File: config.mk
export PLATFORM = asap7
export DESIGN_NAME = mem_arbiter_flat
export DESIGN_NICKNAME = d
export VERILOG_FILES = /design/src/rtl/mem_arbiter_if.sv /design/src/rtl/mem_arbiter.sv /design/src/flat_wrapper.sv
export SDC_FILE = /design/constraint.sdc
export NUM_CORES = 1
export LEC_CHECK = 0
export BUFFER_PORTS_ARGS = -buffer_cell BUFx2_ASAP7_75t_R
export CORE_MARGIN = 2
export CORE_UTILIZATION = 36
export CORNER = BC
export CTS_BUF_LIST = BUFx4_ASAP7_75t_R BUFx8_ASAP7_75t_R
export DETAILED_ROUTE_END_ITERATION = 8
export PLACE_DENSITY = 0.79
export SYNTH_ARGS = -nofsm -noshare
export SYNTH_HDL_FRONTEND = slang
export SYNTH_SLANG_ARGS = --single-unit
File: constraint.sdc
# times in ps, capacitances in fF
create_clock -name clk -period 208 [get_ports clk]
set_input_delay 52 -clock clk [delete_from_list [all_inputs] [get_ports clk]]
set_output_delay 52 -clock clk [all_outputs]
set_load 10 [all_outputs]
File: src/rtl/mem_arbiter_if.sv
// CPU / GPU-loader request buses and the single-port memory bus behind the arbiter.
interface mem_arbiter_if;
  logic        cpu_req, cpu_we, cpu_gnt, cpu_rvalid;
  logic [15:0] cpu_addr, cpu_wdata, cpu_rdata;
  logic        gpu_req, gpu_we, gpu_lock, gpu_gnt, gpu_rvalid;
  logic [15:0] gpu_addr, gpu_wdata, gpu_rdata;
  logic [15:0] mem_addr, mem_wdata, mem_rdata;
  logic        mem_we;

  // arbiter side
  modport slave (
    input  cpu_req, cpu_we, cpu_addr, cpu_wdata,
    input  gpu_req, gpu_we, gpu_lock, gpu_addr, gpu_wdata,
    input  mem_rdata,
    output cpu_gnt, cpu_rvalid, cpu_rdata,
    output gpu_gnt, gpu_rvalid, gpu_rdata,
    output mem_addr, mem_wdata, mem_we
  );

  // requester / memory side
  modport master (
    output cpu_req, cpu_we, cpu_addr, cpu_wdata,
    output gpu_req, gpu_we, gpu_lock, gpu_addr, gpu_wdata,
    output mem_rdata,
    input  cpu_gnt, cpu_rvalid, cpu_rdata,
    input  gpu_gnt, gpu_rvalid, gpu_rdata,
    input  mem_addr, mem_wdata, mem_we
  );
endinterface

File: src/rtl/mem_arbiter.sv
// Two-requester memory arbiter: CPU priority with GPU anti-starvation,
// bounded GPU lock, one-cycle read return routed by an owner tag.
module mem_arbiter #(
  parameter int unsigned STARVE_LIMIT = 4,
  parameter int unsigned LOCK_MAX     = 8
) (
  input  logic clk,
  input  logic clr,
  mem_arbiter_if.slave bus
);
  typedef enum logic {ARB, LOCKED} state_t;

  localparam logic [3:0] STARVE_TOP = 4'(STARVE_LIMIT);
  localparam logic [7:0] LOCK_TOP   = 8'(LOCK_MAX);

  state_t     state, state_nxt;
  logic [3:0] starve_cnt, starve_nxt;
  logic [7:0] lock_cnt, lock_nxt;
  logic       lock_block, block_nxt;
  logic       post_lock, post_nxt;   // first ARB cycle after a lock exit
  logic       cpu_tag, gpu_tag;      // owner of the read returning next cycle
  logic       cg, gg;                // raw grants before reset gating
  logic       cpu_gnt, gpu_gnt;

  // Grant decision and next-state for FSM and counters
  always_comb begin
    cg         = 1'b0;
    gg         = 1'b0;
    state_nxt  = state;
    starve_nxt = starve_cnt;
    lock_nxt   = lock_cnt;
    block_nxt  = lock_block;
    post_nxt   = 1'b0;
    case (state)
      ARB: begin
        if (bus.cpu_req && bus.gpu_req) begin
          if (!post_lock && starve_cnt == STARVE_TOP) gg = 1'b1;
          else                                        cg = 1'b1;
        end else begin
          cg = bus.cpu_req;
          gg = bus.gpu_req;
        end
        if (gg && bus.gpu_lock && !lock_block) begin
          state_nxt = LOCKED;
          lock_nxt  = 8'd1;
        end
      end
      LOCKED: begin
        gg       = bus.gpu_req;
        lock_nxt = lock_cnt + 8'd1;
        if (!bus.gpu_lock) begin
          state_nxt = ARB;
          post_nxt  = 1'b1;
          lock_nxt  = 8'd0;
        end else if (lock_cnt == LOCK_TOP) begin
          // forced exit: GPU must drop gpu_lock before it may lock again
          state_nxt = ARB;
          post_nxt  = 1'b1;
          block_nxt = 1'b1;
          lock_nxt  = 8'd0;
        end
      end
      default: state_nxt = ARB;
    endcase
    // saturate so a post-lock CPU win can never push past the limit
    if (gg)
      starve_nxt = 4'd0;
    else if (cg && bus.gpu_req && starve_cnt < STARVE_TOP)
      starve_nxt = starve_cnt + 4'd1;
    if (!bus.gpu_lock) block_nxt = 1'b0;
  end

  // Grants are forced low while reset is held
  assign cpu_gnt     = cg & clr;
  assign gpu_gnt     = gg & clr;
  assign bus.cpu_gnt = cpu_gnt;
  assign bus.gpu_gnt = gpu_gnt;

  // Memory bus mux of the granted requester; idle bus is all zero
  always_comb begin
    bus.mem_we    = 1'b0;
    bus.mem_addr  = 16'h0;
    bus.mem_wdata = 16'h0;
    if (cpu_gnt) begin
      bus.mem_we    = bus.cpu_we;
      bus.mem_addr  = bus.cpu_addr;
      bus.mem_wdata = bus.cpu_wdata;
    end else if (gpu_gnt) begin
      bus.mem_we    = bus.gpu_we;
      bus.mem_addr  = bus.gpu_addr;
      bus.mem_wdata = bus.gpu_wdata;
    end
  end

  // State, counters and read owner tag
  always_ff @(posedge clk or negedge clr) begin
    if (!clr) begin
      state      <= ARB;
      starve_cnt <= 4'd0;
      lock_cnt   <= 8'd0;
      lock_block <= 1'b0;
      post_lock  <= 1'b0;
      cpu_tag    <= 1'b0;
      gpu_tag    <= 1'b0;
    end else begin
      state      <= state_nxt;
      starve_cnt <= starve_nxt;
      lock_cnt   <= lock_nxt;
      lock_block <= block_nxt;
      post_lock  <= post_nxt;
      cpu_tag    <= cpu_gnt & ~bus.cpu_we;
      gpu_tag    <= gpu_gnt & ~bus.gpu_we;
    end
  end

  assign bus.cpu_rvalid = cpu_tag;
  assign bus.gpu_rvalid = gpu_tag;
  assign bus.cpu_rdata  = bus.mem_rdata;
  assign bus.gpu_rdata  = bus.mem_rdata;
endmodule

File: src/flat_wrapper.sv
// flat-port wrapper written by rule: the top's interface ports become plain ports
module mem_arbiter_flat 
#(
  parameter int unsigned STARVE_LIMIT = 4,
  parameter int unsigned LOCK_MAX     = 8
)
  (clk, clr, bus_cpu_req, bus_cpu_we, bus_cpu_addr, bus_cpu_wdata, bus_gpu_req, bus_gpu_we, bus_gpu_lock, bus_gpu_addr, bus_gpu_wdata, bus_mem_rdata, bus_cpu_gnt, bus_cpu_rvalid, bus_cpu_rdata, bus_gpu_gnt, bus_gpu_rvalid, bus_gpu_rdata, bus_mem_addr, bus_mem_wdata, bus_mem_we);
  mem_arbiter_if bus_i ();
  input  logic clk;
  input  logic clr;
  input wire logic [$bits(bus_i.cpu_req)-1:0] bus_cpu_req;
  input wire logic [$bits(bus_i.cpu_we)-1:0] bus_cpu_we;
  input wire logic [$bits(bus_i.cpu_addr)-1:0] bus_cpu_addr;
  input wire logic [$bits(bus_i.cpu_wdata)-1:0] bus_cpu_wdata;
  input wire logic [$bits(bus_i.gpu_req)-1:0] bus_gpu_req;
  input wire logic [$bits(bus_i.gpu_we)-1:0] bus_gpu_we;
  input wire logic [$bits(bus_i.gpu_lock)-1:0] bus_gpu_lock;
  input wire logic [$bits(bus_i.gpu_addr)-1:0] bus_gpu_addr;
  input wire logic [$bits(bus_i.gpu_wdata)-1:0] bus_gpu_wdata;
  input wire logic [$bits(bus_i.mem_rdata)-1:0] bus_mem_rdata;
  output wire logic [$bits(bus_i.cpu_gnt)-1:0] bus_cpu_gnt;
  output wire logic [$bits(bus_i.cpu_rvalid)-1:0] bus_cpu_rvalid;
  output wire logic [$bits(bus_i.cpu_rdata)-1:0] bus_cpu_rdata;
  output wire logic [$bits(bus_i.gpu_gnt)-1:0] bus_gpu_gnt;
  output wire logic [$bits(bus_i.gpu_rvalid)-1:0] bus_gpu_rvalid;
  output wire logic [$bits(bus_i.gpu_rdata)-1:0] bus_gpu_rdata;
  output wire logic [$bits(bus_i.mem_addr)-1:0] bus_mem_addr;
  output wire logic [$bits(bus_i.mem_wdata)-1:0] bus_mem_wdata;
  output wire logic [$bits(bus_i.mem_we)-1:0] bus_mem_we;
  assign bus_i.cpu_req = bus_cpu_req;
  assign bus_i.cpu_we = bus_cpu_we;
  assign bus_i.cpu_addr = bus_cpu_addr;
  assign bus_i.cpu_wdata = bus_cpu_wdata;
  assign bus_i.gpu_req = bus_gpu_req;
  assign bus_i.gpu_we = bus_gpu_we;
  assign bus_i.gpu_lock = bus_gpu_lock;
  assign bus_i.gpu_addr = bus_gpu_addr;
  assign bus_i.gpu_wdata = bus_gpu_wdata;
  assign bus_i.mem_rdata = bus_mem_rdata;
  assign bus_cpu_gnt = bus_i.cpu_gnt;
  assign bus_cpu_rvalid = bus_i.cpu_rvalid;
  assign bus_cpu_rdata = bus_i.cpu_rdata;
  assign bus_gpu_gnt = bus_i.gpu_gnt;
  assign bus_gpu_rvalid = bus_i.gpu_rvalid;
  assign bus_gpu_rdata = bus_i.gpu_rdata;
  assign bus_mem_addr = bus_i.mem_addr;
  assign bus_mem_wdata = bus_i.mem_wdata;
  assign bus_mem_we = bus_i.mem_we;
  mem_arbiter #(.STARVE_LIMIT(STARVE_LIMIT), .LOCK_MAX(LOCK_MAX)) u_core (.clk(clk), .clr(clr), .bus(bus_i));
endmodule
==> flow_summary.yaml, run 1 <==
die:
  placementRows: 27
  die_h_um: 11.7
  start_util: 0.386
  io_pins: 156
  die_w_um: 11.7
  core-area_um2: 55.5
  floorplan.die_area_um2: 137
yosys:
  syn-cell-area_um2: 21.4
  yosys.cell_types.count: 29
  synth_seq_cells: 17
  yosys_warnings: 1
  synth-seq-area-share: 0.301
  syn_area_per_cell_um2: 0.124
  netlist.area_leader.share: 0.301
  synth_top_area_cell: "DFFASRHQNx1"
  synthTopCellsByArea: "DFFASRHQNx1 (30%), AO32x1 (18%), BUFx2 (13%), AOI21x1 (3.8%), AND3x1 (3.7%)"
  syn-instance-count: 173
place:
  post-place-ws_ps: -26.3
  port-buffer-count: 107
  dp_hpwl_um: 638
  dpl_cell_area_um2: 30.6
  gp_congestion: 0.583
clock_tree:
  cts_tree: "done"
  clock_sinks: 17
  numCtsBuffers: 3
  clkLatencyLatePin_ps: 38
  clockBufferDepth: 2
  cts.clk_slew.worst_paths_ps: 16
  ctsRootBufferMaster: "BUFx4"
  htree_levels: 1
  holdBufCountCts: 0
power:
  p_per_area_nw_per_um2: 20200
  sequentialPowerShare: 0.193
  p_comb_frac: 0.683
  internal-power_mw: 0.389
  p_clk_frac: 0.124
  switching_share: 0.441
  p_sw_mw: 0.308
  vdd_drop_max_uv: 5040
  p_leak_nw: 21.0
timing:
  skew_ps: 1.92
  setup_viol: 35
  slew_headroom: 0.871
  worstMarginPinSlew_ps: 41.3
  setup_ws_ps: -53.2
  finalMaxSlewViolations: 0
  hold_viol_final: 0
  max_freq_mhz: 3830
  period_minus_slack_ps: 261
  post-route-period-util: 1.26
  tns_ps: -1776
  rsz0062_at_grt: "yes"
route:
  drtAntennaViolNets: 0
  drt_iter0_drc: 96
  wl_um: 834
  dr.pass1.iters: 4
  vias_per_cell: 6.91
  wl_per_cell_um: 2.47
  drc: 0
  num_vias: 2336
worst_setup_path:
  cp.arrival_ps: 209
  reg2reg_slack_ps: 21
  crit_chain: "AND4x2, NAND3x1, AND4x2, BUFx6f, AO32x2, BUFx6f"
  crit_required_ps: 156
  end_kind: "output pin"
  cp_slowest_stage_delay_ps: 44
  crit_slowest_cell: "DFFASRHQNx1"
  critPathKind: "reg -> out"
  crit_fanout: 18
  critPathTopFamily: "simple AND/OR/NAND/NOR gates"
  crit_buf_inv: 2
  critPathLaunchType: "flop"
grt:
  grt_pass1_wl_um: 1210
  grt_pass1_vias: 2284
  grt_use_total: 0.0704
  grt_overflow: 0
  grt_max_degree: 35
outcome:
  status: "complete, but fails checks"
  violations: "setup timing"
layout:
  fill_cells: 302
  num-nets-final: 372
  area_growth_pct: 61.3
  final_area_um2: 34.5
  diodes: 0
  drive_above_1_share: 0.651
worst_hold_path:
  hold_path.class: "in -> reg"
run:
  maxCapViolCount: 0
sequential cells by signal (all words and copies together), names as in the netlist:
register and count:
u_core.lock_block 1, u_core.state 1, u_core.post_lock 1, u_core.starve_cnt 4, u_core.lock_cnt 8, u_core.bus.gpu_rvalid 1, u_core.bus.cpu_rvalid 1
per-layer routing:
metal / GRT usage / vias to the layer above / wire [um]
M1: - / 823 / -
M2: 0.115 / 1150 / 222
M3: 0.126 / 221 / 367
M4: 0.0467 / 122 / 122
M5: 0.0615 / 20 / 115
M6: 0.00452 / 0 / 5
M7: 0 / - / 0
power by group through the flow:
stage          clock network (mW)  registers (mW)  logic [mW]
2_1_floorplan                   0           0.147       0.333
3_3_place_gp                    0           0.136       0.399
3_5_place_dp                    0           0.137       0.402
4_1_cts                    0.0864           0.135       0.465
5_1_grt                    0.0906           0.136       0.491
6_report                   0.0861           0.135       0.476
final timing paths:
check	endpoint	cells after the start	from
max	bus_mem_wdata[12]	6	u_core.starve_cnt[0]$_DFFE_PN0P_
min	u_core.bus.cpu_rvalid$_DFF_PN0_	3	bus_cpu_we
min in group asynchronous	u_core.starve_cnt[0]$_DFFE_PN0P_	3	clr
max in group asynchronous	u_core.lock_cnt[0]$_DFFE_PN0P_	4	clr
max reg2reg	u_core.lock_cnt[5]$_DFFE_PN0P_	6	u_core.starve_cnt[0]$_DFFE_PN0P_
min reg2reg	u_core.starve_cnt[2]$_DFFE_PN0P_	2	u_core.starve_cnt[2]$_DFFE_PN0P_
cell families after synthesis:
logic type	synth area share
flops	0.301
buf+inv	0.188
xor+xnor	0.0150
compound gates	0.324
other cells	0.00204
simple gates	0.170
worst reg2reg max path, stage by stage, from the launching register on:
cell and delay, ps:
DFFASRHQNx1 44, AND4x2 32, BUFx3 15, BUFx3 12, AOI21x1 12, AO221x2 35, OA211x2 31
stage by stage:
stage | util | hold WS [ps] | cells | total power [mW]
after global routing | 0.622 | 29.0 | 338 | 0.717
after floorplan | - | 35.1 | 189 | 0.479
final | 0.622 | 29.4 | 338 | 0.697
after detailed placement | 0.551 | 50.4 | 327 | 0.539
after global placement | 0.551 | 50.0 | 327 | 0.535
after CTS | 0.616 | 29.3 | 335 | 0.686
final cells by class:
cell class | count | area [um2] | share of cell area
tie | 17 | 0.744 | 0.0215
tap | 54 | 1.57 | 0.0456
multi-input combinational | 96 | 11.6 | 0.336
timing repair buffer | 134 | 13.1 | 0.378
sequential | 17 | 6.44 | 0.187
inverter | 16 | 0.700 | 0.0203
clock buffer | 4 | 0.408 | 0.0118
synthesized netlist by cell type:
cell / count
AND2x2: 4
AND2x4: 1
AND3x1: 9
AND4x2: 2
AO21x1: 5
AO21x2: 1
AO221x2: 2
AO31x2: 1
AO32x1: 33
AOI211x1: 4
AOI21x1: 7
BUFx2: 38
BUFx3: 5
BUFx4f: 1
DFFASRHQNx1: 17
INVx1: 16
NAND2x1: 9
NAND3x1: 1
NAND3x2: 1
NOR2x1: 3
OA211x2: 1
OA21x2: 1
OA22x2: 1
OAI21x1: 1
OR3x1: 2
OR4x1: 2
OR5x1: 2
TIEHIx1: 1
XNOR2x2: 2
what timing repair did:
action | in CTS | in global routing
setup buffers | 3 | 2
endpoints found under the setup margin | 35 | 35
cloned | 1 | 1
hold endpoints to repair | 0 | 0
resized for setup | 111 | 0
pin swaps | 2 | 1
placed cells by master (no fill, tap or decap), drive strengths merged:
cell type / count
NAND2: 9
OR4: 2
AOI21: 7
AOI211: 4
OAI21: 1
OR5: 2
XNOR2: 2
NOR2: 3
OR3: 2
OA21: 1
INV: 16
NAND3: 2
DFFASRHQN: 17
AND4: 2
OA22: 1
AO31: 1
AO32: 33
AND3: 9
AO221: 2
OA211: 1
AND2: 6
BUF: 138
TIEHI: 17
AO21: 6
(Power assumes the default switching activity.)
==> run 2: changes to the inputs <==
==> constraint.sdc (replaced) <==
# times in ps, capacitances in fF
create_clock -name clk -period 208 [get_ports clk]
set_input_delay 20.8 -clock clk [delete_from_list [all_inputs] [get_ports clk]]
set_output_delay 20.8 -clock clk [all_outputs]
set_load 10 [all_outputs]
==> run 2 against run 1 <==
  * The flow still finishes with violations (setup timing)
  * Die area unchanged
  * First-iteration DRC count up 24%
  * Sequential power is essentially flat
  * Clock power down 2%
  * Routed wire length decreased by 7.4%
  * Largest power group unchanged
==> flow_summary.yaml, run 2 (synthesis gave the netlist of run 1 again) <==
run:
  maxCapViolCount: 0
die:
  die_w_um: 11.7
  die_h_um: 11.7
  core-area_um2: 55.5
  io_pins: 156
  placementRows: 27
  floorplan.die_area_um2: 137
  start_util: 0.386
worst_setup_path:
  critPathLaunchType: "flop"
  cp.arrival_ps: 213
  crit_fanout: 37
  crit_required_ps: 187
  end_kind: "output pin"
  reg2reg_slack_ps: 33
  r2r_cells: 4
  critPathKind: "reg -> out"
layout:
  area_growth_pct: 54.0
  final_cell_mix: "BUFx2 (76), BUFx6f (40), AO32x1 (33), DFFASRHQNx1 (17), TIEHIx1 (17)"
  multiInputGateArea_um2: 10.9
  fill_cells: 258
  largestRegisters: "u_core.lock_cnt: 8 flops, u_core.starve_cnt: 4 flops"
  top_register: "u_core.lock_cnt"
  largest_reg_flops: 8
  final_common_cell: "BUFx2"
  seq_area_um2: 6.44
  diodes: 0
  num-nets-final: 362
  drive_above_1_share: 0.533
timing:
  skew_ps: 1.84
  fin_hold_ws_ps: 5.57
  setup_viol: 34
  worstMarginPinSlew_ps: 67.4
  max_freq_mhz: 4270
  post-route-period-util: 1.13
  tns_ps: -783
  hold_viol_final: 0
  setup_ws_ps: -26.2
  slew_headroom: 0.789
  period_minus_slack_ps: 234
  finalMaxSlewViolations: 0
  rsz0062_at_grt: "yes"
clock_tree:
  clockBufferDepth: 2
  clock_sinks: 17
  ctsRootBufferMaster: "BUFx4"
  clkLatencyLatePin_ps: 38
  numCtsBuffers: 3
  htree_levels: 1
  cts.clk_slew.worst_paths_ps: 15
  cts_tree: "done"
route:
  dr.pass1.iters: 4
  wl_um: 772
  drtAntennaViolNets: 0
  routedLengthm2_um: 263
  drt_iter0_drc: 119
  wl_m4_um: 110
  wl_per_cell_um: 2.35
  num_vias: 2215
  drc: 0
  vias_per_cell: 6.75
  wl_m3_um: 310
power:
  p_sw_mw: 0.296
  p_total_mw: 0.657
  switching_share: 0.451
  internal-power_mw: 0.361
  vdd_drop_max_uv: 4430
  p_comb_frac: 0.667
  sequentialPowerShare: 0.204
  p_per_area_nw_per_um2: 19900
  p_leak_nw: 19.3
  p_clk_frac: 0.129
grt:
  grtUsagem2: 0.132
  m4_usage: 0.0365
  use_m3: 0.109
  top_usage_layer: "M2"
  grt_use_total: 0.0649
  grt_pass1_vias: 2058
  grt_pass1_wl_um: 1150
  grt_max_degree: 52
  grt_overflow: 0
place:
  gp_congestion: 0.526
  dp_hpwl_um: 611
  port-buffer-count: 107
worst_hold_path:
  hold_path.class: "in -> async"
outcome:
  violations: "setup timing"
  status: "complete, but fails checks"
[run 2: cell count changes in the layout (fill, tap and decap cells not counted), sizes merged]
cell / delta
AND2: -1
BUF: -9
[run 2: path summary, 6_finish.rpt]
check,start,endpoint
setup / recovery,u_core.starve_cnt[1]$_DFFE_PN0P_,bus_mem_addr[8]
hold / removal,clr,u_core.lock_cnt[7]$_DFFE_PN0P_
setup reg to reg,u_core.lock_cnt[5]$_DFFE_PN0P_,u_core.lock_cnt[5]$_DFFE_PN0P_
hold reg to reg,u_core.starve_cnt[2]$_DFFE_PN0P_,u_core.starve_cnt[2]$_DFFE_PN0P_
max in group asynchronous,clr,u_core.starve_cnt[3]$_DFFE_PN0P_
min in group clk,bus_cpu_req,u_core.state$_DFF_PN0_
[run 2: power by group through the flow]
stage / clock network, mW / logic [mW] / registers [mW]
after floorplan: 0 / 0.321 / 0.147
after global placement: 0 / 0.373 / 0.136
after detailed placement: 0 / 0.377 / 0.137
after CTS: 0.0859 / 0.438 / 0.134
after global routing: 0.0902 / 0.451 / 0.135
final: 0.0848 / 0.438 / 0.134
[run 2: layout make-up]
cell class	instances	share of cell area
inverters	16	0.0212
tie cells	17	0.0226
repair buffers	125	0.369
well taps	54	0.0478
flip-flops and latches	17	0.196
multi-input cells	95	0.331
clock buffers	4	0.0124
[run 2: metal layers]
metal  vias up  part of all wire
M4          92              0.14
M2        1109              0.34
M3         197              0.40
M1         802                 -
M7           -                 0
M6           0            0.0052
M5          15              0.11
[run 2: through the flow]
stage	cells	utilization	setup slack (ps)	instance area (um2)
floorplan	189	-	-3.92	22.1
global placement	318	0.528	11.4	29.3
detailed placement	318	0.528	11.2	29.3
CTS	328	0.594	-23.2	33.0
global route	328	0.594	-31.0	33.0
finish	328	0.594	-26.2	33.0
[run 2: worst max-delay path, cell delays in order (launching register included)]
cell	delay, ps
DFFASRHQNx1	45
AND4x2	32
AO21x2	20
AND2x6	28
AO32x1	25
BUFx6f	18
[run 2: what timing repair did]
item | CTS | global route
pin swaps | 6 | 1
setup buffers | 1 | 0
endpoints found under the hold margin | 8 | 0
setup endpoints to repair | 35 | 35
hold buffers | 4 | 0
cloned | 1 | 0
gates resized for setup | 112 | 0
==> run 3: changes to the inputs <==
ABC_AREA = 1   (was not set)
CORE_UTILIZATION = 43   (was 36)
PLACE_DENSITY = 0.81   (was 0.79)
==> run 3 against run 2 <==
  * The run still ends with setup timing unresolved
  * Synthesized area grew 60%
  * Sequential power grew 14%
  * Total power grew 39%
  * Critical path type unchanged
  * Die area grew 22%
  * Routed wire length grew 31%
  * Clock power grew 2.6%
  * Count of clock-buffer cells in the layout is the same
==> flow_summary.yaml, run 3 <==
outcome:
  status: "complete, but fails checks"
  violations: "setup timing"
route:
  drtAntennaViolNets: 0
  wl_per_cell_um: 2.31
  drt_iter0_drc: 19
  vias_per_cell: 6.21
  drc: 0
  wl_m3_um: 470
  dr.pass1.iters: 3
  wl_um: 1010
  wl_m4_um: 103
  routedLengthm2_um: 367
  num_vias: 2714
die:
  start_util: 0.447
  io_pins: 156
  floorplan.die_area_um2: 167
  die_h_um: 12.9
  placementRows: 32
  core-area_um2: 76.5
  die_w_um: 12.9
layout:
  fin_cells: 437
  final_util: 0.619
  drive_above_1_share: 0.440
  final_area_um2: 47.4
  fill_cells: 322
  largest_reg_flops: 8
  final_common_cell: "BUFx2"
  num-nets-final: 461
  final_cell_mix: "BUFx2 (76), NAND3x1 (61), NAND2x1 (49), BUFx6f (48), INVx1 (20)"
  area_growth_pct: 38.6
  seq_area_um2: 6.44
  top_register: "u_core.lock_cnt"
  diodes: 0
  largestRegisters: "u_core.lock_cnt: 8 flops, u_core.starve_cnt: 4 flops"
  multiInputGateArea_um2: 22.5
clock_tree:
  cts_tree: "done"
  clockBufferDepth: 2
  htree_levels: 1
  ctsRootBufferMaster: "BUFx4"
  clkLatencyLatePin_ps: 38
  clock_sinks: 17
  numCtsBuffers: 3
  cts.clk_slew.worst_paths_ps: 15
worst_setup_path:
  crit_slowest_cell: "DFFASRHQNx1"
  crit_fanout: 6
  cp.arrival_ps: 221
  critPathLaunchType: "flop"
  crit_required_ps: 187
  critPathKind: "reg -> out"
  critPathTopFamily: "buffers and inverters"
  cp_slowest_stage_delay_ps: 47
  crit_path_frequent_cell: "BUFx6f"
  end_kind: "output pin"
  crit_buf_inv: 4
  crit_chain: "BUFx3, NAND3x1, NOR2x1, AOI21x1, BUFx6f, BUFx6f, NAND3x1, NAND2x1, BUFx6f"
yosys:
  syn-instance-count: 266
  async_flop_share: 1.00
  yosys_warnings: 1
  synthFlopType: "DFFASRHQNx1"
  synth_top_area_cell: "NAND3x1"
  synth_seq_cells: 17
  synth_common_cells: "NAND3x1 (66), NAND2x1 (50), BUFx2 (39), INVx1 (21), DFFASRHQNx1 (17)"
  yosys.cell_count.top_type: "NAND3x1"
  netlist.area_leader.share: 0.310
  synth-seq-area-share: 0.188
  synthTopCellsByArea: "NAND3x1 (31%), DFFASRHQNx1 (19%), NAND2x1 (13%), BUFx2 (8.3%), NOR2x1 (3.8%)"
  syn_area_per_cell_um2: 0.129
  syn-cell-area_um2: 34.2
  yosys.cell_types.count: 27
run:
  maxCapViolCount: 0
place:
  dp_hpwl_um: 715
  gp_congestion: 0.554
  dpl_cell_area_um2: 41.5
  port-buffer-count: 107
  place_inst: 417
timing:
  setup_viol: 35
  slew_headroom: 0.857
  fin_hold_ws_ps: 2.53
  period_minus_slack_ps: 242
  rsz0062_at_grt: "yes"
  post-route-period-util: 1.16
  finalMaxSlewViolations: 0
  hold_viol_final: 0
  skew_ps: 1.40
  setup_ws_ps: -33.9
  max_freq_mhz: 4130
  worstMarginPinSlew_ps: 45.8
grt:
  grt_use_total: 0.0625
  grt_overflow: 0
  grt_pass1_vias: 2533
  grt_pass1_wl_um: 1340
  grt_max_degree: 23
power:
  p_sw_mw: 0.465
  sequentialPowerShare: 0.167
  switching_share: 0.509
  p_clk_frac: 0.095
  p_comb_frac: 0.738
  vdd_drop_max_uv: 5240
  internal-power_mw: 0.448
  p_per_area_nw_per_um2: 19300
  p_leak_nw: 29.5
worst_hold_path:
  hold_path.class: "in -> reg"
==> run 3: cell count changes after synthesis, sizes merged, moves of 9 or more <==
cell	previous run	this run
NAND2	9	51
NOR2	3	16
AO32	33	1
BUF	44	53
NAND3	2	67
==> run 3: cells by family (layout without fill, tap and decap cells) <==
group | count (synthesis) | after routing | synth area share
compound gates | 22 | 22 | 0.0759
xor+xnor | 6 | 6 | 0.0281
other cells | 1 | 17 | 0.00128
flops | 17 | 17 | 0.188
simple gates | 145 | 145 | 0.532
buf+inv | 75 | 166 | 0.174
==> run 3: stage by stage <==
| stage | worst slack (ps) | total power, mW | setup TNS (ps) |
|---|---|---|---|
| 3_5_place_dp | 5.70 | 0.697 | 0 |
| 4_1_cts | -29.3 | 0.860 | -897 |
| 5_1_grt | -40.2 | 0.941 | -1263 |
| 6_report | -33.9 | 0.913 | -1013 |
| 2_1_floorplan | 6.29 | 0.671 | 0 |
| 3_3_place_gp | 8.07 | 0.690 | 0 |
==> run 3: final timing paths <==
check                                                  from                               end  slack (ps)  cells past startpoint
min reg2reg                  u_core.lock_cnt[6]$_DFFE_PN0P_    u_core.lock_cnt[6]$_DFFE_PN0P_          48                      1
min in group asynchronous                               clr  u_core.starve_cnt[1]$_DFFE_PN0P_          10                      3
max in group asynchronous                               clr   u_core.bus.gpu_rvalid$_DFF_PN0_         178                      3
max                        u_core.starve_cnt[0]$_DFFE_PN0P_                  bus_mem_addr[14]         -34                      9
min                                              bus_cpu_we   u_core.bus.cpu_rvalid$_DFF_PN0_           3                      3
max reg2reg                u_core.starve_cnt[0]$_DFFE_PN0P_    u_core.lock_cnt[5]$_DFFE_PN0P_          27                      8
==> run 3: layer usage <==
layer,up-vias,part of all wire,GRT usage
M7,-,0,0
M6,0,0.00099,0.00222
M5,18,0.064,0.0299
M4,79,0.10,0.0234
M3,161,0.47,0.118
M2,1437,0.36,0.133
M1,1019,-,-
==> run 3: power groups by stage <==
stage	Sequential [mW]	Clock [mW]	Combinational, mW
2_1_floorplan	0.142	0	0.529
3_3_place_gp	0.156	0	0.534
3_5_place_dp	0.157	0	0.540
4_1_cts	0.153	0.0883	0.619
5_1_grt	0.155	0.0918	0.694
6_report	0.153	0.0870	0.674
==> run 3: area by class of cell <==
class	instances	share of cell area
clock buffer	4	0.00861
tap	64	0.0394
multi-input combinational	173	0.474
inverter	22	0.0212
sequential	17	0.136
timing repair buffer	140	0.305
tie	17	0.0157
==> run 3: what timing repair did <==
item,4_1_cts,5_1_grt
resized for setup,102,35
cloned,1,6
hold buffers,5,0
setup buffers,3,1
endpoints found under the setup margin,35,35
pin swaps,1,10
endpoints found under the hold margin,14,0
==> run 3: worst reg2reg max path: stages (launching register included) <==
cell,delay [ps]
DFFASRHQNx1,47
BUFx3,19
NAND3x1,12
BUFx3,17
OAI21x1,17
NAND2x2,19
BUFx3,20
AOI21x1,9
NOR2x1,9
